### src/rtl/mc_control_fsm_if.sv
// Control-side bundle between the RV32I multicycle sequencer and its datapath/memory.
// Latency: none, wires only.
// Backpressure: mem_ready from the shared memory port stalls the sequencer while mem_req is high.
interface mc_control_fsm_if;
    // Instruction fields from IR, ALU flag and memory handshake
    logic [6:0] op;
    logic [2:0] funct3;
    logic       funct7b5;
    logic       zero;
    logic       mem_ready;

    // Datapath controls and strobes
    logic       mem_req;
    logic [3:0] ALUcontrol;
    logic [1:0] ALUSrcA;
    logic [1:0] ALUSrcB;
    logic [1:0] ResultSrc;
    logic [1:0] ImmSrc;
    logic       AdrSrc;
    logic       IRWrite;
    logic       PCWrite;
    logic       RegWrite;
    logic       MemWrite;
    logic       illegal;

    // Sequencer side
    modport master (
        input  op, funct3, funct7b5, zero, mem_ready,
        output mem_req, ALUcontrol, ALUSrcA, ALUSrcB, ResultSrc, ImmSrc,
               AdrSrc, IRWrite, PCWrite, RegWrite, MemWrite, illegal
    );

    // Datapath / memory side
    modport slave (
        output op, funct3, funct7b5, zero, mem_ready,
        input  mem_req, ALUcontrol, ALUSrcA, ALUSrcB, ResultSrc, ImmSrc,
               AdrSrc, IRWrite, PCWrite, RegWrite, MemWrite, illegal
    );
endinterface

### src/rtl/mc_control_fsm.sv
// Moore sequencer for the RV32I multicycle datapath (fetch/decode/execute/mem/writeback).
// Latency: R/I 4, lw 5, sw 4, beq 3, jal 4 cycles with mem_ready high; +1 per memory wait cycle.
// Backpressure: FETCH/MEMREAD/MEMWRITE hold with mem_req high until mem_ready. Option macro: MC_CTRL_BNE_EN adds bne.
module mc_control_fsm (
    input  logic              clk,
    input  logic              rst_n,
    mc_control_fsm_if.master  bus
);

    typedef enum logic [3:0] {
        S_FETCH    = 4'd0,
        S_DECODE   = 4'd1,
        S_MEMADR   = 4'd2,
        S_MEMREAD  = 4'd3,
        S_MEMWB    = 4'd4,
        S_MEMWRITE = 4'd5,
        S_EXECR    = 4'd6,
        S_EXECI    = 4'd7,
        S_ALUWB    = 4'd8,
        S_BEQ      = 4'd9,
        S_JAL      = 4'd10,
        S_ILLEGAL  = 4'd11
    } state_t;

    localparam logic [6:0] OP_LW  = 7'b0000011;
    localparam logic [6:0] OP_SW  = 7'b0100011;
    localparam logic [6:0] OP_R   = 7'b0110011;
    localparam logic [6:0] OP_I   = 7'b0010011;
    localparam logic [6:0] OP_BR  = 7'b1100011;
    localparam logic [6:0] OP_JAL = 7'b1101111;

    localparam logic [3:0] ALU_AND = 4'b0000;
    localparam logic [3:0] ALU_OR  = 4'b0001;
    localparam logic [3:0] ALU_ADD = 4'b0010;
    localparam logic [3:0] ALU_SUB = 4'b0110;

    localparam logic [1:0] A_PC    = 2'b00;
    localparam logic [1:0] A_OLDPC = 2'b01;
    localparam logic [1:0] A_REGA  = 2'b10;
    localparam logic [1:0] B_REGB  = 2'b00;
    localparam logic [1:0] B_IMM   = 2'b01;
    localparam logic [1:0] B_FOUR  = 2'b10;
    localparam logic [1:0] R_ALUOUT = 2'b00;
    localparam logic [1:0] R_DATA   = 2'b01;
    localparam logic [1:0] R_DIRECT = 2'b10;

    state_t     state;
    state_t     state_nxt;
    logic       funct_ok;
    logic       branch_ok;
    logic       branch_taken;
    logic [1:0] imm_sel;
    logic [3:0] alu_funct;

    // Field decodes shared by next-state and output logic
    always_comb begin
        funct_ok = (bus.funct3 == 3'b000) || (bus.funct3 == 3'b110) || (bus.funct3 == 3'b111);
`ifdef MC_CTRL_BNE_EN
        branch_ok    = (bus.funct3 == 3'b000) || (bus.funct3 == 3'b001);
        branch_taken = bus.funct3[0] ? ~bus.zero : bus.zero;
`else
        branch_ok    = (bus.funct3 == 3'b000);
        branch_taken = bus.zero;
`endif
        case (bus.op)
            OP_SW:   imm_sel = 2'b01;
            OP_BR:   imm_sel = 2'b10;
            OP_JAL:  imm_sel = 2'b11;
            default: imm_sel = 2'b00;
        endcase
        // SUB only for register-register with instr[30] set; addi ignores bit 30
        case (bus.funct3)
            3'b000:  alu_funct = (state == S_EXECR && bus.funct7b5) ? ALU_SUB : ALU_ADD;
            3'b110:  alu_funct = ALU_OR;
            3'b111:  alu_funct = ALU_AND;
            default: alu_funct = ALU_ADD;
        endcase
    end

    // State register; reset lands in FETCH and aborts any instruction in flight
    always_ff @(posedge clk or negedge rst_n) begin
        if (!rst_n) begin
            state <= S_FETCH;
        end else begin
            state <= state_nxt;
        end
    end

    // Next-state sequencing
    always_comb begin
        state_nxt = state;
        case (state)
            S_FETCH:    if (bus.mem_ready) state_nxt = S_DECODE;
            S_DECODE: begin
                case (bus.op)
                    OP_LW, OP_SW: state_nxt = S_MEMADR;
                    OP_R:         state_nxt = funct_ok  ? S_EXECR : S_ILLEGAL;
                    OP_I:         state_nxt = funct_ok  ? S_EXECI : S_ILLEGAL;
                    OP_BR:        state_nxt = branch_ok ? S_BEQ   : S_ILLEGAL;
                    OP_JAL:       state_nxt = S_JAL;
                    default:      state_nxt = S_ILLEGAL;
                endcase
            end
            S_MEMADR:   state_nxt = (bus.op == OP_SW) ? S_MEMWRITE : S_MEMREAD;
            S_MEMREAD:  if (bus.mem_ready) state_nxt = S_MEMWB;
            S_MEMWB:    state_nxt = S_FETCH;
            S_MEMWRITE: if (bus.mem_ready) state_nxt = S_FETCH;
            S_EXECR:    state_nxt = S_ALUWB;
            S_EXECI:    state_nxt = S_ALUWB;
            S_ALUWB:    state_nxt = S_FETCH;
            S_BEQ:      state_nxt = S_FETCH;
            S_JAL:      state_nxt = S_ALUWB;
            S_ILLEGAL:  state_nxt = S_ILLEGAL;
            default:    state_nxt = S_FETCH;
        endcase
    end

    // Output decode from state; strobes are forced low while reset is asserted
    always_comb begin
        bus.mem_req    = 1'b0;
        bus.ALUcontrol = ALU_AND;
        bus.ALUSrcA    = A_PC;
        bus.ALUSrcB    = B_REGB;
        bus.ResultSrc  = R_ALUOUT;
        bus.ImmSrc     = 2'b00;
        bus.AdrSrc     = 1'b0;
        bus.IRWrite    = 1'b0;
        bus.PCWrite    = 1'b0;
        bus.RegWrite   = 1'b0;
        bus.MemWrite   = 1'b0;
        bus.illegal    = 1'b0;
        case (state)
            S_FETCH: begin
                bus.mem_req    = 1'b1;
                bus.ALUcontrol = ALU_ADD;
                bus.ALUSrcB    = B_FOUR;
                bus.ResultSrc  = R_DIRECT;
                bus.IRWrite    = bus.mem_ready;
                bus.PCWrite    = bus.mem_ready;
            end
            S_DECODE: begin
                bus.ALUcontrol = ALU_ADD;
                bus.ALUSrcA    = A_OLDPC;
                bus.ALUSrcB    = B_IMM;
                bus.ImmSrc     = imm_sel;
            end
            S_MEMADR: begin
                // stores need the S-type immediate for the address add
                bus.ALUcontrol = ALU_ADD;
                bus.ALUSrcA    = A_REGA;
                bus.ALUSrcB    = B_IMM;
                bus.ImmSrc     = imm_sel;
            end
            S_MEMREAD: begin
                bus.mem_req = 1'b1;
                bus.AdrSrc  = 1'b1;
            end
            S_MEMWB: begin
                bus.ResultSrc = R_DATA;
                bus.RegWrite  = 1'b1;
            end
            S_MEMWRITE: begin
                bus.mem_req  = 1'b1;
                bus.AdrSrc   = 1'b1;
                bus.MemWrite = bus.mem_ready;
            end
            S_EXECR: begin
                bus.ALUcontrol = alu_funct;
                bus.ALUSrcA    = A_REGA;
                bus.ALUSrcB    = B_REGB;
            end
            S_EXECI: begin
                bus.ALUcontrol = alu_funct;
                bus.ALUSrcA    = A_REGA;
                bus.ALUSrcB    = B_IMM;
            end
            S_ALUWB: begin
                bus.RegWrite = 1'b1;
            end
            S_BEQ: begin
                bus.ALUcontrol = ALU_SUB;
                bus.ALUSrcA    = A_REGA;
                bus.ALUSrcB    = B_REGB;
                bus.PCWrite    = branch_taken;
            end
            S_JAL: begin
                // ALUOut still holds the target from DECODE; ALU makes the link value
                bus.ALUcontrol = ALU_ADD;
                bus.ALUSrcA    = A_OLDPC;
                bus.ALUSrcB    = B_FOUR;
                bus.PCWrite    = 1'b1;
            end
            S_ILLEGAL: begin
                bus.illegal = 1'b1;
            end
            default: begin
            end
        endcase
        if (!rst_n) begin
            bus.mem_req  = 1'b0;
            bus.IRWrite  = 1'b0;
            bus.PCWrite  = 1'b0;
            bus.RegWrite = 1'b0;
            bus.MemWrite = 1'b0;
            bus.illegal  = 1'b0;
        end
    end

endmodule

### src/flat_wrapper.sv
// flat-port wrapper written by rule: the top's interface ports become plain ports
module mc_control_fsm_flat 
  (clk, rst_n, bus_op, bus_funct3, bus_funct7b5, bus_zero, bus_mem_ready, bus_mem_req, bus_ALUcontrol, bus_ALUSrcA, bus_ALUSrcB, bus_ResultSrc, bus_ImmSrc, bus_AdrSrc, bus_IRWrite, bus_PCWrite, bus_RegWrite, bus_MemWrite, bus_illegal);
  mc_control_fsm_if bus_i ();
  input  logic clk;
  input  logic rst_n;
  input wire logic [$bits(bus_i.op)-1:0] bus_op;
  input wire logic [$bits(bus_i.funct3)-1:0] bus_funct3;
  input wire logic [$bits(bus_i.funct7b5)-1:0] bus_funct7b5;
  input wire logic [$bits(bus_i.zero)-1:0] bus_zero;
  input wire logic [$bits(bus_i.mem_ready)-1:0] bus_mem_ready;
  output wire logic [$bits(bus_i.mem_req)-1:0] bus_mem_req;
  output wire logic [$bits(bus_i.ALUcontrol)-1:0] bus_ALUcontrol;
  output wire logic [$bits(bus_i.ALUSrcA)-1:0] bus_ALUSrcA;
  output wire logic [$bits(bus_i.ALUSrcB)-1:0] bus_ALUSrcB;
  output wire logic [$bits(bus_i.ResultSrc)-1:0] bus_ResultSrc;
  output wire logic [$bits(bus_i.ImmSrc)-1:0] bus_ImmSrc;
  output wire logic [$bits(bus_i.AdrSrc)-1:0] bus_AdrSrc;
  output wire logic [$bits(bus_i.IRWrite)-1:0] bus_IRWrite;
  output wire logic [$bits(bus_i.PCWrite)-1:0] bus_PCWrite;
  output wire logic [$bits(bus_i.RegWrite)-1:0] bus_RegWrite;
  output wire logic [$bits(bus_i.MemWrite)-1:0] bus_MemWrite;
  output wire logic [$bits(bus_i.illegal)-1:0] bus_illegal;
  assign bus_i.op = bus_op;
  assign bus_i.funct3 = bus_funct3;
  assign bus_i.funct7b5 = bus_funct7b5;
  assign bus_i.zero = bus_zero;
  assign bus_i.mem_ready = bus_mem_ready;
  assign bus_mem_req = bus_i.mem_req;
  assign bus_ALUcontrol = bus_i.ALUcontrol;
  assign bus_ALUSrcA = bus_i.ALUSrcA;
  assign bus_ALUSrcB = bus_i.ALUSrcB;
  assign bus_ResultSrc = bus_i.ResultSrc;
  assign bus_ImmSrc = bus_i.ImmSrc;
  assign bus_AdrSrc = bus_i.AdrSrc;
  assign bus_IRWrite = bus_i.IRWrite;
  assign bus_PCWrite = bus_i.PCWrite;
  assign bus_RegWrite = bus_i.RegWrite;
  assign bus_MemWrite = bus_i.MemWrite;
  assign bus_illegal = bus_i.illegal;
  mc_control_fsm u_core (.clk(clk), .rst_n(rst_n), .bus(bus_i));
endmodule
### config.mk
export PLATFORM = asap7
export DESIGN_NAME = mc_control_fsm_flat
export DESIGN_NICKNAME = d
export VERILOG_FILES = /design/src/rtl/mc_control_fsm_if.sv /design/src/rtl/mc_control_fsm.sv /design/src/flat_wrapper.sv
export SDC_FILE = /design/constraint.sdc
export NUM_CORES = 1
export LEC_CHECK = 0
export ABC_CLOCK_PERIOD_IN_PS = 200
export BUFFER_PORTS_ARGS = -buffer_cell BUFx2_ASAP7_75t_R
export CORE_MARGIN = 1
export CORE_UTILIZATION = 48
export CORNER = BC
export CTS_CLUSTER_DIAMETER = 10
export DETAILED_ROUTE_END_ITERATION = 16
export PLACE_DENSITY = 0.87
export RECOVER_POWER = 100
export SLEW_MARGIN = 20
export SYNTH_ARGS = -nofsm -noshare
export SYNTH_HDL_FRONTEND = slang
export SYNTH_SLANG_ARGS = --single-unit
export TNS_END_PERCENT = 5
### constraint.sdc
# times in ps, capacitances in fF
create_clock -name clk -period 200 [get_ports clk]
set_input_delay 10 -clock clk [delete_from_list [all_inputs] [get_ports clk]]
set_output_delay 10 -clock clk [all_outputs]
set_load 0.5 [all_outputs]
==> metrics.txt, run 1 <==
status completed; Yosys top cell by area DFFASRHQNx1; Routed Antenna Nets 0; gpl congestion 0.523; CP Class reg2out; CTS tree done; Final WS setup 4.11 ps; Gate power share 81.6%; Async S/R FF share, synth 100%; maxcap violations 0; Core ar. 19.6 um^2; Internal Pwr Total 0.324 mW; Cell Area, Synth 10.2 um^2; Final setup viols 0; Reg with most FFs u_core.state; GRT Util Overall under 10%; Final Hold Violating Endpoints 0; Period minus WS final 196 ps; Leakage Power 8.27 nW; PortBufs 32; Synth Instances 97; Largest register FFs 4; WP data arrival 186 ps; sequential power share ~13%; CP max FO 10; Fill cells 128; full die area roughly 44 um^2; row cnt 16; Data required, critical path 190 ps; slowest CP cell DFFASRHQNx1; top cells by area, synth DFFASRHQNx1, AND3x1, OA21x2; CP cell instances BUFx3 -> AND2x4 -> AO32x1 -> AND3x1 -> BUFx3; share of cells above drive strength 1 50.4%; CTS clk-pin slew, worst paths 8 ps; HP Class in2async; vias per inst 6.08; number of CTS-inserted buffers 3; sequential fraction of the synthesis area 14.9%; Area Overhead vs Synth 35.4%; GRT overflow 0; htree depth 1; post-route setup TNS 0 ps; relative slew slack 84.1%; largest registers u_core.state x4; CP peak stage delay ~60 ps; most used cell along the critical path BUFx3; peak supply drop 12.9 mV; RSZ-0062 raised after global routing yes; Synth cell types 30; Slew @ Worst Pin 51.0 ps; HPWL after detailed placement 206 um; Finished Cell Area 13.8 um^2; Tot Pwr 0.569 mW; Post-DP Area between 10 and 15 um^2; share of the synthesized area in the top cell type around 15%; CTS Sinks 4; Initial Utilization 51.9%; #FFs+latches synth 4; IO Count 34; root buffer cell BUFx2; Die Wd 6.60 um; DR vias approximately 1000; Slew Limit Fails 0; yosys warns 1; sw frac 42.9%; Commonest cells post-synth AND3x1, INVx1, AO21x1; top-count cell post-synth AND3x1; final wirelength 247 um; Tcrit/Tclk final between 90% and 100%; Buf+Inv Stages, Crit Path 2; DR WL/cell between 1 and 1.5 um; clock share of power about 5.7%; number of global-route vias before repair approximately 960; initial DRC count 43; postcts setup bufs 0; pin count of the biggest net entering global routing 16; pwr dens roughly 41000 mW/mm^2; Max clock buf depth 2; most used flip-flop cell after synthesis DFFASRHQNx1; post-place setup slack roughly 18 ps; first-pass GRT wire length 408 um; Final nets around 150; Peak Freq between 5 and 6 GHz; critical path capture point type output pin; number of diodes 0; worst clock skew 1.53 ps; Startpoint Class flop; drt drc 0; cell family with most CP delay flip-flops; Pre-antenna DRT Iters 2; syn avg cell area ~0.10 um^2; Worst-Skew Late Latency 26 ps; switching power 0.244 mW; Die H 6.60 um
## cell type report
class,instances,area (um^2),share of cell area (%)
clock buffers,3,0.219,1.59
inverters,10,0.452,3.28
multi-input cells,75,7.60,55.1
flip-flops and latches,4,1.52,11.0
well taps,32,0.933,6.77
tie cells,5,0.219,1.59
repair buffers,38,2.84,20.6
## power by group through the flow
| stage | Sequential [mW] | Combinational, mW | Clock (mW) |
|---|---|---|---|
| floorplan | 0.0634 | 0.377 | 0 |
| global placement | 0.0709 | 0.454 | 0 |
| detailed placement | 0.0716 | 0.457 | 0 |
| CTS | 0.0712 | 0.459 | 0.0325 |
| global route | 0.0739 | 0.483 | 0.0344 |
| finish | 0.0722 | 0.464 | 0.0326 |
## layout by cell type (no fill, tap or decap), types with 3 or more instances in the layout
cell type and instances:
INVx1 9, NOR2x1 5, TIEHIx1 4, AND2x2 8, OA21x2 8, AND3x1 12
AO21x1 9, AND4x1 6, OA211x2 3, NAND2x1 4, BUFx3 5, DFFASRHQNx1 4
BUFx2 36
## worst paths after layout
| path | from | end | slack (ps) | depth (start not counted) |
|---|---|---|---|---|
| max | u_core.state[1]$_DFFE_PN0P_ | bus_PCWrite | 4 | 5 |
| min | rst_n | u_core.state[1]$_DFFE_PN0P_ | 10 | 3 |
| max reg2reg | u_core.state[1]$_DFFE_PN0P_ | u_core.state[0]$_DFFE_PN0P_ | 21 | 5 |
| min reg2reg | u_core.state[1]$_DFFE_PN0P_ | u_core.state[1]$_DFFE_PN0P_ | 77 | 2 |
| max in group asynchronous | rst_n | u_core.state[3]$_DFFE_PN0P_ | 175 | 3 |
| min in group clk | bus_op[5] | u_core.state[0]$_DFFE_PN0P_ | 12 | 3 |
## metrics by stage
step                      instances  hold WS (ps)  util, %
after floorplan                 100         -6.90        -
after global placement          162          15.3     68.0
after detailed placement        162          15.2     68.0
after CTS                       167          10.2     69.9
after global routing            167          11.0     70.3
final                           167          10.2     70.3
## worst min-delay path, stage by stage
cell   delay [ps]
BUFx2          10
BUFx2          17
BUFx2          19
## routing by layer
| metal | part of all wire (%) | up-vias | routed length (um) | track usage (%) |
|---|---|---|---|---|
| M7 | 0 | - | 0 | 0 |
| M6 | 0 | 0 | 0 | 0 |
| M5 | 3.6 | 0 | 9 | 2.71 |
| M4 | 13 | 16 | 33 | 3.24 |
| M3 | 50 | 84 | 124 | 15.6 |
| M2 | 32 | 501 | 80 | 14.1 |
| M1 | - | 415 | - | - |
## kinds of logic (layout without fill, tap and decap cells)
group                     count (synthesis)  count (layout)  synth area share, %
other                                     2               5                0.860
buffers and inverters                    16              51                 10.2
and+or+nand+nor                          46              46                 42.6
DFF                                       4               4                 14.9
xor gates and xnor gates                  2               2                 3.30
AOI/OAI and AO/OA                        27              27                 28.2
## what timing repair did
| item | CTS | global route |
|---|---|---|
| hold buffers | 2 | 0 |
| setup endpoints to repair | 0 | 5 |
| endpoints found under the hold margin | 4 | 0 |
| resized for setup | 0 | 3 |
(Power assumes the default switching activity.)
==> run 2, diff against run 1 <==
- SETUP_SLACK_MARGIN: unset -> 40.0
==> metrics.txt, run 2 (synthesized netlist as in run 1, its figures left out) <==
PortBufs 32 (unchanged); htree depth 1 (unchanged); slowest CP cell DFFASRHQNx1; largest registers u_core.state x4; Pre-antenna DRT Iters 4 (+2); most used cell along the critical path BUFx2; pwr dens 42500 mW/mm^2 (+3.0%); row cnt 16 (unchanged); Fill cells 113 (-12%); Final setup viols 0 (unchanged); Final nets 162 (+6.6%); pin count of the biggest net entering global routing 16 (unchanged); CTS Sinks 4 (unchanged); vias per inst 6.03 (-0.91%); HPWL after detailed placement 208 um (+0.82%); Tcrit/Tclk final 93.8% (-4.1 points); relative slew slack 88.2% (+4.1 points); IO Count 34 (unchanged); Die Wd 6.60 um (unchanged); Peak Freq 5.33 GHz (+4.4%); number of global-route vias before repair 1051 (+9.0%); DR vias 1067 (+5.0%); HP Class in2async; CTS tree done; CP Class reg2out; CP max FO 5 (-5); gpl congestion 0.514 (-1.9%); Slew Limit Fails 0 (unchanged); Period minus WS final 188 ps (-8.28 ps); drt drc 0 (unchanged); CTS clk-pin slew, worst paths 7 ps (about the same); Slew @ Worst Pin 37.9 ps (-13.1 ps); first-pass GRT wire length 444 um (+8.8%); Initial Utilization 51.9% (unchanged); final wirelength 266 um (+7.7%); register area 1.52 um^2 (unchanged); peak supply drop 16.7 mV (+30%); post-route setup TNS 0 ps (unchanged); Max clock buf depth 2 (unchanged); initial DRC count 24 (-44%); maxcap violations 0 (unchanged); worst clock skew 1.08 ps (-0.447 ps); share of cells above drive strength 1 53.8% (+3.4 points); root buffer cell BUFx2; most frequent cells in the layout BUFx2, AND3x1, AND2x2, AO21x1; full die area 43.6 um^2 (unchanged); DR WL/cell 1.50 um (+1.6%); Startpoint Class flop; Final Hold Violating Endpoints 0 (unchanged); status completed; WP data arrival 178 ps (-8 ps); number of CTS-inserted buffers 3 (unchanged); Routed Antenna Nets 0 (unchanged); Worst-Skew Late Latency 26 ps (about the same); Largest register FFs 4 (unchanged); most common cell after layout, fill and taps aside BUFx2; CP cell instances BUFx2 -> BUFx2 -> AND2x4 -> AO32x1 -> AND3x1 -> BUFx2; flop2flop setup slack 17 ps (-5 ps); Area Overhead vs Synth 42.4%; RSZ-0062 raised after global routing yes; Core ar. 19.6 um^2 (unchanged); GRT overflow 0 (unchanged); CP peak stage delay 41 ps (-19 ps); Data required, critical path 190 ps (about the same); number of diodes 0 (unchanged); area taken by multi-input logic gates 7.63 um^2 (+0.38%); Die H 6.60 um (unchanged); critical path capture point type output pin; Reg with most FFs u_core.state; Leakage Power 8.93 nW (+8.0%); final hold slack 10.0 ps (-0.181 ps); GRT Util Overall 7.97% (+0.62 points)
==> run 2: cell count changes in the layout (fill, tap and decap cells not counted) <==
cell	before	now
BUFx2	36	44
AND2x2	8	9
BUFx3	5	6
INVx1	9	8
INVx2	1	2
NOR2x1	5	6
NOR2x2	1	0
==> run 2: worst max-delay path, delay by kind of cell, from the launching register on <==
kind            cells  cell delay (ps)
buf+inv             3               55
simple gates        2               36
flops               1               41
compound gates      1               19
==> run 2: area by class of cell <==
class | instances | area share, %
clock buffers | 3 | 1.51
well taps | 32 | 6.44
tie cells | 5 | 1.51
flip-flops and latches | 4 | 10.5
multi-input cells | 76 | 52.6
repair buffers | 47 | 24.2
inverters | 10 | 3.22
==> run 2: timing repair <==
item | CTS | global route
gates cloned | 1 | 0
hold endpoints to repair | 4 | 0
resized for setup | 2 | 0
setup endpoints to repair | 18 | 21
hold buffers | 2 | 0
pin swaps | 3 | 0
setup buffers | 7 | 0
==> run 2: power breakdown <==
group	internal [mW]	total [mW]	switching, mW
logic	0.287	0.520	0.233
registers	0.0513	0.0637	0.0124
clock network	0.0197	0.0320	0.0123
==> run 2: per-stage QoR <==
| stage | area (um^2) | total power [mW] | setup WS, ps | util, % | std cells |
|---|---|---|---|---|---|
| finish | 14.5 | 0.616 | 12.4 | 74.0 | 177 |
| global route | 14.5 | 0.639 | 7.03 | 74.0 | 177 |
| CTS | 14.6 | 0.626 | 20.5 | 74.6 | 177 |
| detailed placement | 13.5 | 0.541 | 28.1 | 69.0 | 164 |
| global placement | 13.5 | 0.535 | 30.7 | 69.0 | 164 |
| floorplan | 10.3 | 0.442 | 38.1 | - | 100 |
==> run 2: layer usage <==
layer  GRT usage (%)  vias to the layer above  wire length [um]
M1                 -                      436                 -
M2              14.5                      533                81
M3              16.8                       84               133
M4              3.92                       14                39
M5              3.51                        0                12
M6                 0                        0                 0
M7                 0                        -                 0
==> run 2: path summary, 6_finish.rpt <==
| kind | start | endpoint | depth (start not counted) |
|---|---|---|---|
| max | u_core.state[1]$_DFFE_PN0P_ | bus_PCWrite | 6 |
| min | rst_n | u_core.state[0]$_DFFE_PN0P_ | 3 |
| max reg2reg | u_core.state[1]$_DFFE_PN0P_ | u_core.state[0]$_DFFE_PN0P_ | 8 |
| min reg2reg | u_core.state[1]$_DFFE_PN0P_ | u_core.state[1]$_DFFE_PN0P_ | 3 |
| max in group asynchronous | rst_n | u_core.state[3]$_DFFE_PN0P_ | 3 |
| min in group clk | bus_op[5] | u_core.state[0]$_DFFE_PN0P_ | 3 |
==> run 3, diff against run 2 <==
- CAP_MARGIN: unset -> 40
- PLACE_DENSITY: 0.87 -> 0.8
- SKIP_CTS_REPAIR_TIMING: unset -> 1
==> metrics.txt, run 3 (synthesized netlist as in run 1, its figures left out) <==
flop2flop setup slack 26 ps (+10 ps); CP cell instances BUFx2 -> AND2x2 -> OA21x2 -> AND3x1 -> BUFx2; Final nets 157 (-3.1%); number of diodes 0 (unchanged); Peak Freq 5.32 GHz (-0.18%); post-route setup TNS 0 ps (unchanged); Max clock buf depth 2 (unchanged); Die H 6.60 um (unchanged); number of global-route vias before repair 993 (-5.5%); DR vias 1039 (-2.6%); area taken by multi-input logic gates 7.48 um^2 (-1.9%); slowest CP cell DFFASRHQNx1; CTS Sinks 4 (unchanged); drt drc 0 (unchanged); Area Overhead vs Synth 38.8%; Final Hold Violating Endpoints 0 (unchanged); vias per inst 6.04 (+0.21%); share of cells above drive strength 1 52.1% (-1.7 points); CP peak stage delay 49 ps (+8 ps); most common cell after layout, fill and taps aside BUFx2; Startpoint Class flop; Largest register FFs 4 (unchanged); pin count of the biggest net entering global routing 16 (unchanged); htree depth 1 (unchanged); PortBufs 32 (unchanged); GRT Util Overall 7.03% (-0.94 points); peak supply drop 18.0 mV (+7.8%); Final setup viols 0 (unchanged); CTS tree done; Post-DP Area 13.5 um^2 (unchanged); pwr dens 41400 mW/mm^2 (-2.6%); Detail Route M3 WL 120 um (-9.8%); Worst-Skew Late Latency 25 ps (about the same); Initial Utilization 51.9% (unchanged); Reg with most FFs u_core.state; CTS clk-pin slew, worst paths 7 ps (about the same); Tcrit/Tclk final 94.0% (+0.17 points); DR WL/cell 1.39 um (-7.5%); dpl cells 164 (unchanged); Tot Pwr 0.585 mW (-5.0%); wl on M2 79 um (-2.5%); root buffer cell BUFx2; maxcap violations 0 (unchanged); r2r startpoint u_core.state[1]$_DFFE_PN0P_; CP Class reg2out; HP Class in2async; Die Wd 6.60 um (unchanged); RSZ-0062 raised after global routing yes; M4 wire len 28 um (-28%); HPWL after detailed placement 202 um (-3.1%); Reg2Reg Capture Point u_core.state[0]$_DFFE_PN0P_; final wirelength 239 um (-10%); largest registers u_core.state x4; CP max FO 10 (+5); Slew Limit Fails 0 (unchanged); Routed Antenna Nets 0 (unchanged); R2R depth 5 (-3); Pre-antenna DRT Iters 4 (unchanged); uppermost layer routed M5; Slew @ Worst Pin 42.3 ps (+4.39 ps); relative slew slack 86.8% (-1.4 points); most used cell along the critical path BUFx2; Fill cells 131 (+16%); initial DRC count 23 (-4.2%); Final WS setup 12.1 ps (-0.344 ps); post-place setup slack 27.5 ps (-0.617 ps); worst clock skew 1.12 ps (+0.0414 ps); final hold slack 10.4 ps (+0.367 ps); Leakage Power 8.67 nW (-2.9%); full die area 43.6 um^2 (unchanged); number of CTS-inserted buffers 3 (unchanged); Finished Cell Area 14.1 um^2 (-2.5%); Data required, critical path 190 ps (about the same); most frequent cells in the layout BUFx2, AND3x1, AND2x2, AO21x1; GRT overflow 0 (unchanged); critical path capture point type output pin; first-pass GRT wire length 396 um (-11%); register area 1.52 um^2 (unchanged); IO Count 34 (unchanged); WP data arrival 178 ps (about the same); Period minus WS final 188 ps (+0.344 ps); gpl congestion 0.516 (+0.53%); final cell count without fillers 172 (-2.8%); final core utilization 72.1% (-1.9 points); row cnt 16 (unchanged); status completed; Core ar. 19.6 um^2 (unchanged)
==> run 3: cell count changes in the layout (fill, tap and decap cells not counted), sizes merged <==
cell	before	now
BUF	50	46
AND2	10	9
==> run 3: cell type report <==
cell class,count,area share (%)
Multi-Input combinational cell,75,52.9
Sequential cell,4,10.7
Timing Repair Buffer,43,23.3
Tie cell,5,1.55
Inverter,10,3.30
Tap cell,32,6.60
Clock buffer,3,1.55
==> run 3: worst max path at each step <==
stage	startpoint	end	slack (ps)	cells past startpoint
after floorplan	u_core.state[1]$_DFFE_PN0P_	u_core.state[1]$_DFFE_PN0P_	38	6
after detailed placement	u_core.state[1]$_DFFE_PN0P_	u_core.state[1]$_DFFE_PN0P_	27	5
after CTS	u_core.state[3]$_DFFE_PN0P_	bus_PCWrite	10	6
final	u_core.state[1]$_DFFE_PN0P_	bus_ImmSrc[1]	12	5
after global routing	u_core.state[3]$_DFFE_PN0P_	bus_RegWrite	7	5
after global placement	u_core.state[1]$_DFFE_PN0P_	u_core.state[1]$_DFFE_PN0P_	30	5
==> run 3: layer usage <==
metal  up-vias  GRT usage, %
M1         425             -
M2         530          12.4
M3          70          15.4
M4          14          3.92
M5           0          2.31
M6           0             0
M7           -             0
==> run 3: worst max-delay path, delay by kind of cell, from the launching register on <==
family	cells	cell delay, ps
DFF	1	49
AOI/OAI and AO/OA	1	22
and+or+nand+nor	2	43
buffers and inverters	2	36
==> run 3: where the power goes <==
| group | internal, mW | switching, mW |
|---|---|---|
| logic | 0.270 | 0.217 |
| clock network | 0.0197 | 0.0119 |
| registers | 0.0513 | 0.0153 |
